[src/rtl/switch_pkg.sv]
// Shared switch-path constants and vector type, common to the debouncer and
// the downstream switch_driver integration.
package switch_pkg;

  localparam int SW_N_CH_DEFAULT     = 2;
  localparam int SW_DEBOUNCE_DEFAULT = 1000;

  typedef logic [SW_N_CH_DEFAULT-1:0] sw_vec_t;

endpackage

[src/rtl/sync_2ff.sv]
// Single-bit two-flop synchroniser for an asynchronous input.
// Both stages clear to 0 on reset.
module sync_2ff (
  input  logic i_clk,
  input  logic i_rst_n,
  input  logic i_d,
  output logic o_q
);

  logic sync1_reg;
  logic sync2_reg;

  always_ff @(posedge i_clk or negedge i_rst_n) begin
    if (!i_rst_n) begin
      sync1_reg <= 1'b0;
      sync2_reg <= 1'b0;
    end else begin
      sync1_reg <= i_d;
      sync2_reg <= sync1_reg;
    end
  end

  assign o_q = sync2_reg;

endmodule

[src/rtl/switch_debouncer.sv]
// Per-channel synchroniser + stability-counter debouncer for raw switch inputs.
// Define SWITCH_DEBOUNCER_EDGE_EN to build the o_rise/o_fall pulse registers.
module switch_debouncer
  import switch_pkg::*;
#(
  parameter int N_CH            = SW_N_CH_DEFAULT,
  parameter int DEBOUNCE_CYCLES = SW_DEBOUNCE_DEFAULT
) (
  input  logic            i_clk,
  input  logic            i_rst_n,
  input  logic [N_CH-1:0] i_sw_raw,
  output logic [N_CH-1:0] o_sw_clean,
  output logic [N_CH-1:0] o_rise,
  output logic [N_CH-1:0] o_fall
);

  localparam int            CW       = $clog2(DEBOUNCE_CYCLES + 1);
  localparam logic [CW-1:0] CNT_LAST = CW'(DEBOUNCE_CYCLES - 1);

  logic [N_CH-1:0] sync2;

  for (genvar gi = 0; gi < N_CH; gi++) begin : g_ch
    logic          clean_reg;
    logic [CW-1:0] cnt_reg;
    logic          accept;

    sync_2ff u_sync (
      .i_clk   (i_clk),
      .i_rst_n (i_rst_n),
      .i_d     (i_sw_raw[gi]),
      .o_q     (sync2[gi])
    );

    // A new level is taken only after D consecutive mismatching samples.
    assign accept = (sync2[gi] != clean_reg) && (cnt_reg == CNT_LAST);

    always_ff @(posedge i_clk or negedge i_rst_n) begin
      if (!i_rst_n) begin
        clean_reg <= 1'b0;
        cnt_reg   <= '0;
      end else if (sync2[gi] == clean_reg) begin
        cnt_reg <= '0;
      end else if (accept) begin
        clean_reg <= sync2[gi];
        cnt_reg   <= '0;
      end else begin
        cnt_reg <= cnt_reg + CW'(1);
      end
    end

    assign o_sw_clean[gi] = clean_reg;

`ifdef SWITCH_DEBOUNCER_EDGE_EN
    logic rise_reg;
    logic fall_reg;

    always_ff @(posedge i_clk or negedge i_rst_n) begin
      if (!i_rst_n) begin
        rise_reg <= 1'b0;
        fall_reg <= 1'b0;
      end else begin
        rise_reg <= accept &&  sync2[gi];
        fall_reg <= accept && !sync2[gi];
      end
    end

    assign o_rise[gi] = rise_reg;
    assign o_fall[gi] = fall_reg;
`endif
  end

`ifndef SWITCH_DEBOUNCER_EDGE_EN
  assign o_rise = '0;
  assign o_fall = '0;
`endif

endmodule

[config.mk]
export PLATFORM = ihp-sg13g2
export DESIGN_NAME = switch_debouncer
export DESIGN_NICKNAME = d
export VERILOG_FILES = /design/src/rtl/switch_pkg.sv /design/src/rtl/sync_2ff.sv /design/src/rtl/switch_debouncer.sv
export SDC_FILE = /design/constraint.sdc
export NUM_CORES = 1
export LEC_CHECK = 0
export BUFFER_PORTS_ARGS = -buffer_cell sg13g2_buf_2
export CORE_MARGIN = 35
export CORE_UTILIZATION = 50
export DETAILED_ROUTE_END_ITERATION = 10
export GPL_TIMING_DRIVEN = 1
export PLACE_DENSITY_LB_ADDON = 0.2
export RECOVER_POWER = 100
export SLEW_MARGIN = 40
export SYNTH_ARGS = -nofsm -noshare
export SYNTH_HDL_FRONTEND = slang
export SYNTH_SLANG_ARGS = --single-unit
export TNS_END_PERCENT = 1
[constraint.sdc]
create_clock -name i_clk -period 2.83 [get_ports i_clk]
set_input_delay 0.283 -clock i_clk [delete_from_list [all_inputs] [get_ports i_clk]]
set_output_delay 0.283 -clock i_clk [all_outputs]
set_load 0.1 [all_outputs]
## Word level (Yosys, flattened, before mapping)

Index checks and enable logic that the tools add are counted.

| operators by class | value |
|---|---|
| mux-type cells | 4 |
| reductions and logical operators | 4 |
| add/subtract/negate cells | 2 |
| eq/ne operators | 6 |
| bitwise gates (word level) | 2 |

Operators with widths:

| cell | number |
|---|---|
| $mux W10 | 4 |
| $add A10 B1 Y10 const B | 2 |
| $eq A10 B10 Y1 const B | 2 |
| $reduce_and A2 Y1 | 2 |
| $eq A1 B1 Y1 | 2 |
| $logic_and A1 B1 Y1 | 2 |
| $ne A1 B1 Y1 | 2 |
| $not A1 Y1 | 2 |

| word-level totals | value |
|---|---|
| logic and storage cells | 26 |
| input port bits | 4 |
| register bits | 26 |
| output and inout bits | 6 |

## Longest topological paths before layout

Gate-level depths: netlist of run 1.

| logic depth | value |
|---|---|
| depth in word-level cells | 4 |
| gate-level depth with buffers | 5 |
| depth with buffers taken out | 4 |

## Hierarchy

Synthesis of run 1 repeated with hierarchy kept, for this count alone.

| unflattened totals | value |
|---|---|
| cell total of the unflattened synthesis | 132 |
| area total of the unflattened synthesis | 2289.7 um^2 |

Modules (own cells, without submodules):

| module | area each (um^2) | sequential area each (um^2) | times used | cells an instance |
|---|---|---|---|---|
| switch_debouncer | 2093.8 | 1077.8 | 1 | 128 |
| sync_2ff | 98.0 | 98.0 | 2 | 2 |

## Worst setup path after synthesis of run 1

OpenSTA, ideal clock, no wires.

| timing | value |
|---|---|
| path type | flip-flop to flip-flop |
| from | register g_ch[0].cnt_reg[0] |
| to | register g_ch[0].clean_reg |
| required time | 2.708 ns |
| slack | 1.932 ns |
| arrival | 0.776 ns |
| clock period less this slack | 0.898 ns |
| stages on the path, launching flop included | 6 |
| buffers on the path | 1 |
| library setup time | 0.122 ns |
| cells stage by stage | dfrbpq_1 -> and3_1 -> buf_8 -> nand3_1 -> nor2_1 -> mux2_1 |

| between the ends | value |
|---|---|
| cells in the longest elaborated chain, start to end | 3 |

Ends and longest elaborated chain:

| item | RTL line | RTL |
|---|---|---|
| start, declared | switch_debouncer.sv:24 | `logic [CW-1:0] cnt_reg;` |
| start signal, assigned | switch_debouncer.sv:47 | `cnt_reg <= cnt_reg + CW'(1);` |
| $eq A10 B10 Y1 | switch_debouncer.sv:35 | `assign accept = (sync2[gi] != clean_reg) && (cnt_reg == CNT_LAST);` |
| $logic_and A1 B1 Y1 | switch_debouncer.sv:35 |  |
| $reduce_and A2 Y1 (no line) | - |  |
| end signal, assigned | switch_debouncer.sv:44 | `clean_reg <= sync2[gi];` |
| end, declared | switch_debouncer.sv:23 | `logic clean_reg;` |

No other way between the ends.
A chain may end at the register's enable or synchronous reset.

## Worst setup path after layout of run 1

| timing | value |
|---|---|
| from | register g_ch[1].cnt_reg[0] |
| to | register g_ch[1].clean_reg |

| between the ends | value |
|---|---|
| cells in the longest elaborated chain, start to end | 3 |

Ends and longest elaborated chain:

| item | RTL line |
|---|---|
| start, declared | switch_debouncer.sv:24 |
| start signal, assigned | switch_debouncer.sv:47 |
| $eq A10 B10 Y1 | switch_debouncer.sv:35 |
| $logic_and A1 B1 Y1 | switch_debouncer.sv:35 |
| $reduce_and A2 Y1 (no line) | - |
| end signal, assigned | switch_debouncer.sv:44 |
| end, declared | switch_debouncer.sv:23 |

No other way between the ends.

==> results of run 1 <==
-- per-layer routing --
metal	GRT usage	up-vias	routed length (um)
Metal1	-	451	-
Metal2	0.0528	386	1580
Metal3	0.0395	13	1440
Metal4	0	2	37
Metal5	0	-	2
-- cells in the final DEF (no fill, tap or decap) --
cell	count
xnor2_1	10
nand2b_1	2
and4_1	1
tielo	4
inv_1	8
nand3b_1	1
buf_1	7
xor2_1	4
nor4_1	2
nor2b_1	4
and2_1	5
or2_1	1
nand3_1	6
a21oi_1	11
nand2_1	7
nand4_1	1
and3_1	2
nor2_1	18
o21ai_1	4
dfrbpq_1	26
nor3_1	5
mux2_1	3
buf_2	7
-- final cells by class --
type | instances | area [sq um] | share of cell area
sequential | 26 | 1270 | 0.547
clock buffer | 5 | 45.4 | 0.0195
timing repair buffer | 9 | 68.9 | 0.0296
inverter | 6 | 32.7 | 0.0140
tie | 4 | 29.0 | 0.0125
clock inverter | 2 | 10.9 | 0.00467
multi-input combinational | 87 | 869 | 0.373
-- worst max-delay path, delay by kind of cell, from the launching register on --
kind	cells	cell delay, ns
flip-flops	1	0.23
multiplexers	1	0.16
AND/OR/NAND/NOR	3	0.76
-- worst paths after layout --
path | endpoint | depth (start not counted) | slack [ns] | start
worst max-delay path | g_ch[1].clean_reg | 4 | 1.57 | g_ch[1].cnt_reg[0]
worst min-delay path | g_ch[1].u_sync.sync1_reg | 1 | 0.16 | i_sw_raw[1]
worst max register to register | g_ch[1].clean_reg | 4 | 1.57 | g_ch[1].cnt_reg[0]
worst min register to register | g_ch[1].u_sync.o_q | 0 | 0.19 | g_ch[1].u_sync.sync1_reg
max in group asynchronous | g_ch[0].cnt_reg[2] | 3 | 1.97 | i_rst_n
min in group asynchronous | g_ch[0].cnt_reg[6] | 1 | 0.34 | i_rst_n
-- kinds of logic (layout without fill, tap and decap cells) --
family / Yosys count / after routing
other: 1 / 4
XOR/XNOR: 14 / 14
AND/OR/NAND/NOR: 55 / 55
AO/OA/AOI/OAI: 15 / 15
flip-flops: 26 / 26
multiplexers: 3 / 3
buffers and inverters: 14 / 22
-- Yosys cell counts, drive strengths merged --
master | number | area share
dfrbpq | 26 | 0.56
nor2 | 18 | 0.058
a21oi | 11 | 0.044
xnor2 | 10 | 0.064
buf | 8 | 0.036
nand2 | 7 | 0.022
inv | 6 | 0.014
nand3 | 6 | 0.024
and2 | 5 | 0.020
nor3 | 5 | 0.023
nor2b | 4 | 0.016
o21ai | 4 | 0.016
xor2 | 4 | 0.026
mux2 | 3 | 0.024
and3 | 2 | 0.011
nand2b | 2 | 0.0080
nor4 | 2 | 0.0096
and4 | 1 | 0.0064
nand3b | 1 | 0.0056
nand4 | 1 | 0.0048
or2 | 1 | 0.0040
tielo | 1 | 0.0032
-- report_power, final --
group	internal [mW]	switching, mW
sequential	0.500	0.00441
combinational	0.00658	0.0206
clock	0.0377	0.0758
total	0.544	0.101
==> flow_summary.json, run 1 <==
{
  "yosysSeqAreaShare": 0.561,
  "final_util": 0.539,
  "cts_made_buffers": 5,
  "fp.dieW_um": 137,
  "totalWireLength_um": 3070,
  "rows": 17,
  "synth_mux_area_frac": 0.0240,
  "synth_comb_area_leader": "simple AND/OR/NAND/NOR gates",
  "final_area_sq_um": 2330,
  "grt_max_degree": 9,
  "period_share": 0.445,
  "cts_tree": "done",
  "hold_violations": 0,
  "via_count": 852,
  "clk_pin_slew_ns": 0.07,
  "required_ns": 2.92,
  "ys_types": 25,
  "synth-seq-cells": 26,
  "syn_avg_cell_area_sq_um": 17.7,
  "cp_cell_sequence": "nand3_1 -> nor3_1 -> nand2_1 -> mux2_1",
  "leakage_nw": 131,
  "whs_ns": 0.164,
  "drv_fanout": 0,
  "ir_drop_uv": 2320,
  "clock_path_buffers": 2,
  "clkSinkCount": 26,
  "core_area_sq_um": 4320,
  "cts_hold_buf": 0,
  "grt_pass1_wl_um": 4910,
  "clk_latency_ns": 0.21,
  "slew_violations": 0,
  "die_h_um": 137,
  "power_density_nw_per_um2": 277,
  "finalPower_mw": 0.645,
  "syn_inst": 128,
  "syn_area_sq_um": 2270,
  "worst_slack_ns": 1.57,
  "grtUsageTotal": 0.0227,
  "synthXorXnorAreaFrac": 0.0895,
  "layout.cells.non_filler": 139,
  "drcViolationCount": 0,
  "rsz0062_at_grt": "false",
  "routedWlPerCell_um": 22.1,
  "grt_pass1_vias": 887,
  "cap_violations": 0,
  "initial_core_util": 0.526,
  "synthSimpleGateAreaFrac": 0.212,
  "num_io_pins": 10,
  "hp-class": "primary input to flop",
  "dp_cells": 132,
  "cts_repair_resize_count": 0,
  "setup_violations": 0,
  "setup-tns-final_ns": 0,
  "viasPerCell": 6.13,
  "io_buffers": 5,
  "tightest_slew_ns": 0.428,
  "hpwl_um": 2240,
  "period_needed_ns": 1.26,
  "die_area_sq_um": 18900,
  "taps": 0,
  "nets": 143,
  "place_congestion": 0.508,
  "drtAntennaViolNets": 0,
  "placed_cell_area_sq_um": 2290,
  "synth_compound_area_frac": 0.0599,
  "cts.htree.levels": 2,
  "pre_cts_ws_ns": 1.73,
  "antenna_found_initial": 0,
  "dr.pass1.iters": 2,
  "cp_max_fo": 8,
  "critical_path_arrival_ns": 1.35,
  "diodes": 0,
  "cts_setup_buffers": 0,
  "largest_register_ffs": 20,
  "drt_iter0_drc": 77,
  "status": "completed",
  "maxSlewHeadroom": 0.829,
  "cts_root_buf": "buf_2",
  "overflow": 0,
  "fillers": 244,
  "yosysWarningCount": 1,
  "cpMaxStageDelayCell": "nor3_1",
  "criticalPathCategory": "flop to flop",
  "critPathMaxStageDelay_ns": 0.32,
  "cp-end-kind": "flop",
  "start_kind": "flop",
  "area.growth.synth_to_final_pct": 2.56,
  "skew_ns": 0.0136,
  "drive_gt1_frac": 0.0504,
  "max_freq_mhz": 793
}
No activity file was read; power rests on OpenSTA's default activity.
==> run 2, diff against run 1 <==
Clock period 2.83 ns to 1.2 ns, I/O delays scaled along.
==> flow_summary.json, run 2 (synthesized netlist as in run 1, its figures left out) <==
{
  "status": "completed",
  "grtUsageTotal": 0.0221,
  "cpMaxStageDelayCell": "dfrbpq_1",
  "dp_cells": 137,
  "clk_pin_slew_ns": 0.08,
  "fillers": 238,
  "grt_pass1_wl_um": 4820,
  "io_buffers": 5,
  "r2r_cells": 4,
  "final_cell_mix": "26 x dfrbpq_1, 18 x nor2_1, 12 x buf_1, 11 x a21oi_1, 10 x xnor2_1",
  "path_depth": 4,
  "power_density_nw_per_um2": 632,
  "cp_cell_sequence": "nand3_1 -> nor3_1 -> xor2_1 -> and2_1",
  "period_needed_ns": 1.01,
  "leakage_nw": 128,
  "num_io_pins": 10,
  "hpwl_um": 2290,
  "pre_cts_ws_ns": 0.208,
  "criticalPathCategory": "flop to flop",
  "tightest_slew_ns": 0.429,
  "crit_family": "simple AND/OR/NAND/NOR gates",
  "placed_cell_area_sq_um": 2320,
  "hold_violations": 0,
  "die_h_um": 137,
  "crit_buf_inv": 0,
  "via_count": 819,
  "period_share": 0.840,
  "fp.dieW_um": 137,
  "final_area_sq_um": 2410,
  "antenna_found_initial": 0,
  "clock_path_buffers": 2,
  "cts_made_buffers": 5,
  "max_freq_mhz": 992,
  "multiInputGateArea_sq_um": 876,
  "layout_commonest_cell": "dfrbpq_1",
  "final_util": 0.557,
  "setup_violations": 0,
  "cp-end-kind": "flop",
  "rsz0062_at_grt": "false",
  "rows": 17,
  "area.growth.synth_to_final_pct": 5.91,
  "clk_latency_ns": 0.20,
  "worst_slack_ns": 0.192,
  "place_congestion": 0.503,
  "dr.pass1.iters": 4,
  "routedWlPerCell_um": 20.2,
  "overflow": 0,
  "drtAntennaViolNets": 0,
  "cap_violations": 0,
  "cts_tree": "done",
  "taps": 0,
  "finalPower_mw": 1.52,
  "cts.htree.levels": 2,
  "cts_setup_buffers": 0,
  "required_ns": 1.29,
  "drt_iter0_drc": 15,
  "cp_max_fo": 5,
  "maxSlewHeadroom": 0.829,
  "diodes": 0,
  "ir_drop_uv": 7610,
  "whs_ns": 0.207,
  "totalWireLength_um": 2960,
  "grt_max_degree": 9,
  "register_area_sq_um": 1270,
  "reg2reg_slack_ns": 0.19,
  "cts_root_buf": "buf_2",
  "layout.cells.non_filler": 146,
  "drcViolationCount": 0,
  "skew_ns": 0.00642,
  "critPathMaxStageDelay_ns": 0.23,
  "drv_fanout": 0,
  "drive_gt1_frac": 0.0548,
  "clkSinkCount": 26,
  "grt_pass1_vias": 851,
  "nets": 150,
  "viasPerCell": 5.61,
  "start_kind": "flop",
  "initial_core_util": 0.526,
  "die_area_sq_um": 18900,
  "core_area_sq_um": 4320,
  "largest_register_ffs": 20,
  "setup-tns-final_ns": 0,
  "hp-class": "primary input to asynchronous set/reset pin",
  "slew_violations": 0,
  "critical_path_arrival_ns": 1.10
}
[run 2: cell count changes in the layout (fill, tap and decap cells not counted), sizes merged]
| cell | previous run | this run |
|---|---|---|
| buf | 14 | 19 |
| dlygate4sd3 | 0 | 2 |
[run 2: worst register-to-register path: cells and delay by family (launching register included)]
kind	cells	stage delay, ns
xor gates and xnor gates	1	0.14
DFF	1	0.23
and+or+nand+nor	3	0.53
[run 2: what timing repair did]
action / 4_1_cts / 5_1_grt
hold buffers: 2 / 0
endpoints found under the hold margin: 2 / 0
gates resized for setup: 0 / 0
[run 2: area by class of cell]
type | instances | area share
Sequential cell | 26 | 0.529
Tie cell | 4 | 0.0121
Clock buffer | 5 | 0.0189
Timing Repair Buffer | 16 | 0.0573
Inverter | 6 | 0.0136
Clock inverter | 2 | 0.00452
Multi-Input combinational cell | 87 | 0.364
[run 2: report_power, final]
part,total (mW),internal (mW),switching (mW)
Clock,0.262,0.0889,0.173
Sequential,1.19,1.18,0.0107
Combinational,0.0695,0.0204,0.0491
Total,1.52,1.29,0.232
[run 2: path summary, 6_finish.rpt]
| kind | from | to |
|---|---|---|
| max in group asynchronous | i_rst_n | g_ch[0].cnt_reg[8] |
| max | g_ch[1].cnt_reg[0] | g_ch[1].cnt_reg[7] |
| min in group i_clk | g_ch[0].u_sync.sync1_reg | g_ch[0].u_sync.o_q |
| max reg2reg | g_ch[1].cnt_reg[0] | g_ch[1].cnt_reg[7] |
| min reg2reg | g_ch[0].u_sync.sync1_reg | g_ch[0].u_sync.o_q |
| min | i_rst_n | g_ch[0].cnt_reg[4] |
[run 2: metal layers]
metal,track usage,vias up,wire length [um],share of wire
Metal5,0,-,0,0
Metal4,0,0,15,0.0051
Metal3,0.0418,6,1460,0.49
Metal2,0.0468,346,1480,0.50
Metal1,-,467,-,-
==> run 3, diff against run 2 <==
Clock period 1.2 ns to 0.9 ns, I/O delays scaled along.
==> flow_summary.json, run 3 (synthesized netlist as in run 1, its figures left out) <==
{
  "status": "finished with violations",
  "violations": "negative setup slack",
  "reg2reg_slack_ns": -0.009,
  "rsz0062_at_grt": "true",
  "maxSlewHeadroom": 0.906,
  "critPathCapture": "g_ch[1].cnt_reg[9]",
  "drcViolationCount": 0,
  "power_density_nw_per_um2": 795,
  "layout.cells.non_filler": 161,
  "path_depth": 5,
  "num_io_pins": 10,
  "setup-tns-final_ns": -0.0169,
  "skew_ns": 0.00603,
  "viasPerCell": 5.53,
  "slew_violations": 0,
  "top_layer": "Metal4",
  "period_share": 1.01,
  "cap_violations": 0,
  "metal3_length_um": 1550,
  "drv_fanout": 0,
  "setup_violations": 2,
  "grt_max_degree": 9,
  "hold_violations": 0,
  "clk_pin_slew_ns": 0.08,
  "routedWlPerCell_um": 19.6,
  "clk_latency_ns": 0.21,
  "overflow": 0,
  "clock_path_buffers": 2,
  "fp.dieW_um": 137,
  "max_freq_mhz": 1100,
  "drt_iter0_drc": 52,
  "cp_max_fo": 5,
  "worst_slack_ns": -0.00919,
  "grt_pass1_wl_um": 5080,
  "hp-class": "primary input to asynchronous set/reset pin",
  "diodes": 0,
  "rows": 17,
  "cts_root_buf": "buf_2",
  "required_ns": 0.99,
  "place_congestion": 0.507,
  "cpMaxStageDelayCell": "dfrbpq_1",
  "r2r-end": "g_ch[1].cnt_reg[9]",
  "antenna_found_initial": 0,
  "start_kind": "flop",
  "largest_register_ffs": 20,
  "grt_pass1_vias": 919,
  "hpwl_um": 2340,
  "area.growth.synth_to_final_pct": 13.1,
  "io_buffers": 5,
  "layout_commonest_cell": "dfrbpq_1",
  "nets": 165,
  "leakage_nw": 121,
  "critical_path_arrival_ns": 1.00,
  "placed_cell_area_sq_um": 2440,
  "grtUsageTotal": 0.0240,
  "initial_core_util": 0.526,
  "crit_family": "simple AND/OR/NAND/NOR gates",
  "cts_tree": "done",
  "route.metal4.wl_um": 69,
  "ir_drop_uv": 4990,
  "die_h_um": 137,
  "drtAntennaViolNets": 0,
  "cts_made_buffers": 5,
  "tightest_slew_ns": 0.235,
  "r2r-start": "g_ch[1].cnt_reg[0]",
  "core_area_sq_um": 4320,
  "r2r_cells": 5,
  "setup.worst_path.start": "g_ch[1].cnt_reg[0]",
  "cp-end-kind": "flop",
  "drive_gt1_frac": 0.112,
  "dp_cells": 150,
  "via_count": 890,
  "crit_buf_inv": 1,
  "cts.htree.levels": 2,
  "die_area_sq_um": 18900,
  "final_util": 0.595,
  "taps": 0,
  "criticalPathCategory": "flop to flop",
  "final_area_sq_um": 2570,
  "cp_cell_sequence": "nand3_1 -> buf_4 -> nor3_2 -> mux2_1 -> a21oi_2",
  "clkSinkCount": 26,
  "finalPower_mw": 2.04,
  "wl_metal2_um": 1540,
  "critPathMaxStageDelay_ns": 0.20,
  "final_cell_mix": "24 x dfrbpq_1, 23 x buf_1, 18 x nor2_1, 10 x a21oi_1, 10 x xnor2_1",
  "dr.pass1.iters": 4,
  "period_needed_ns": 0.909,
  "totalWireLength_um": 3160
}
run 3: worst min path at each step:
stage,to,slack (ns)
after floorplan,g_ch[0].u_sync.sync1_reg,0.12
after global placement,g_ch[1].u_sync.sync1_reg,0.18
after detailed placement,g_ch[0].u_sync.sync1_reg,0.18
after CTS,g_ch[0].cnt_reg[2],0.06
after global routing,g_ch[0].cnt_reg[2],0.08
final,g_ch[0].cnt_reg[2],0.11
run 3: through the flow:
stage	hold WS, ns	setup slack [ns]
6_report	0.110	-0.00919
5_1_grt	0.0845	-0.0630
4_1_cts	0.0649	-0.000944
3_5_place_dp	0.183	0.0195
3_3_place_gp	0.182	0.0235
2_1_floorplan	0.122	0.00236
run 3: area by class of cell:
class,count,area (sq um)
clock buffer,5,45.4
clock inverter,2,10.9
fill,229,1750
inverter,6,32.7
multi-input combinational,87,900
sequential,26,1280
tie,4,29.0
timing repair buffer,31,274
run 3: what timing repair did:
action	CTS	global route
setup endpoints to repair	2	13
pin swaps	1	4
gates cloned	0	0
gates resized for setup	2	4
hold endpoints to repair	2	0
hold buffers	2	0
setup buffers	0	2
run 3: where the power goes:
group          total [mW]  switching [mW]  internal [mW]
clock               0.354           0.236          0.119
sequential           1.58         0.00790           1.57
combinational       0.108          0.0754         0.0328
total                2.04           0.319           1.72
run 3: metal layers:
layer | up-vias | global-route usage
Metal1 | 504 | -
Metal2 | 374 | 0.0528
Metal5 | - | 0
Metal4 | 0 | 0
Metal3 | 12 | 0.0439
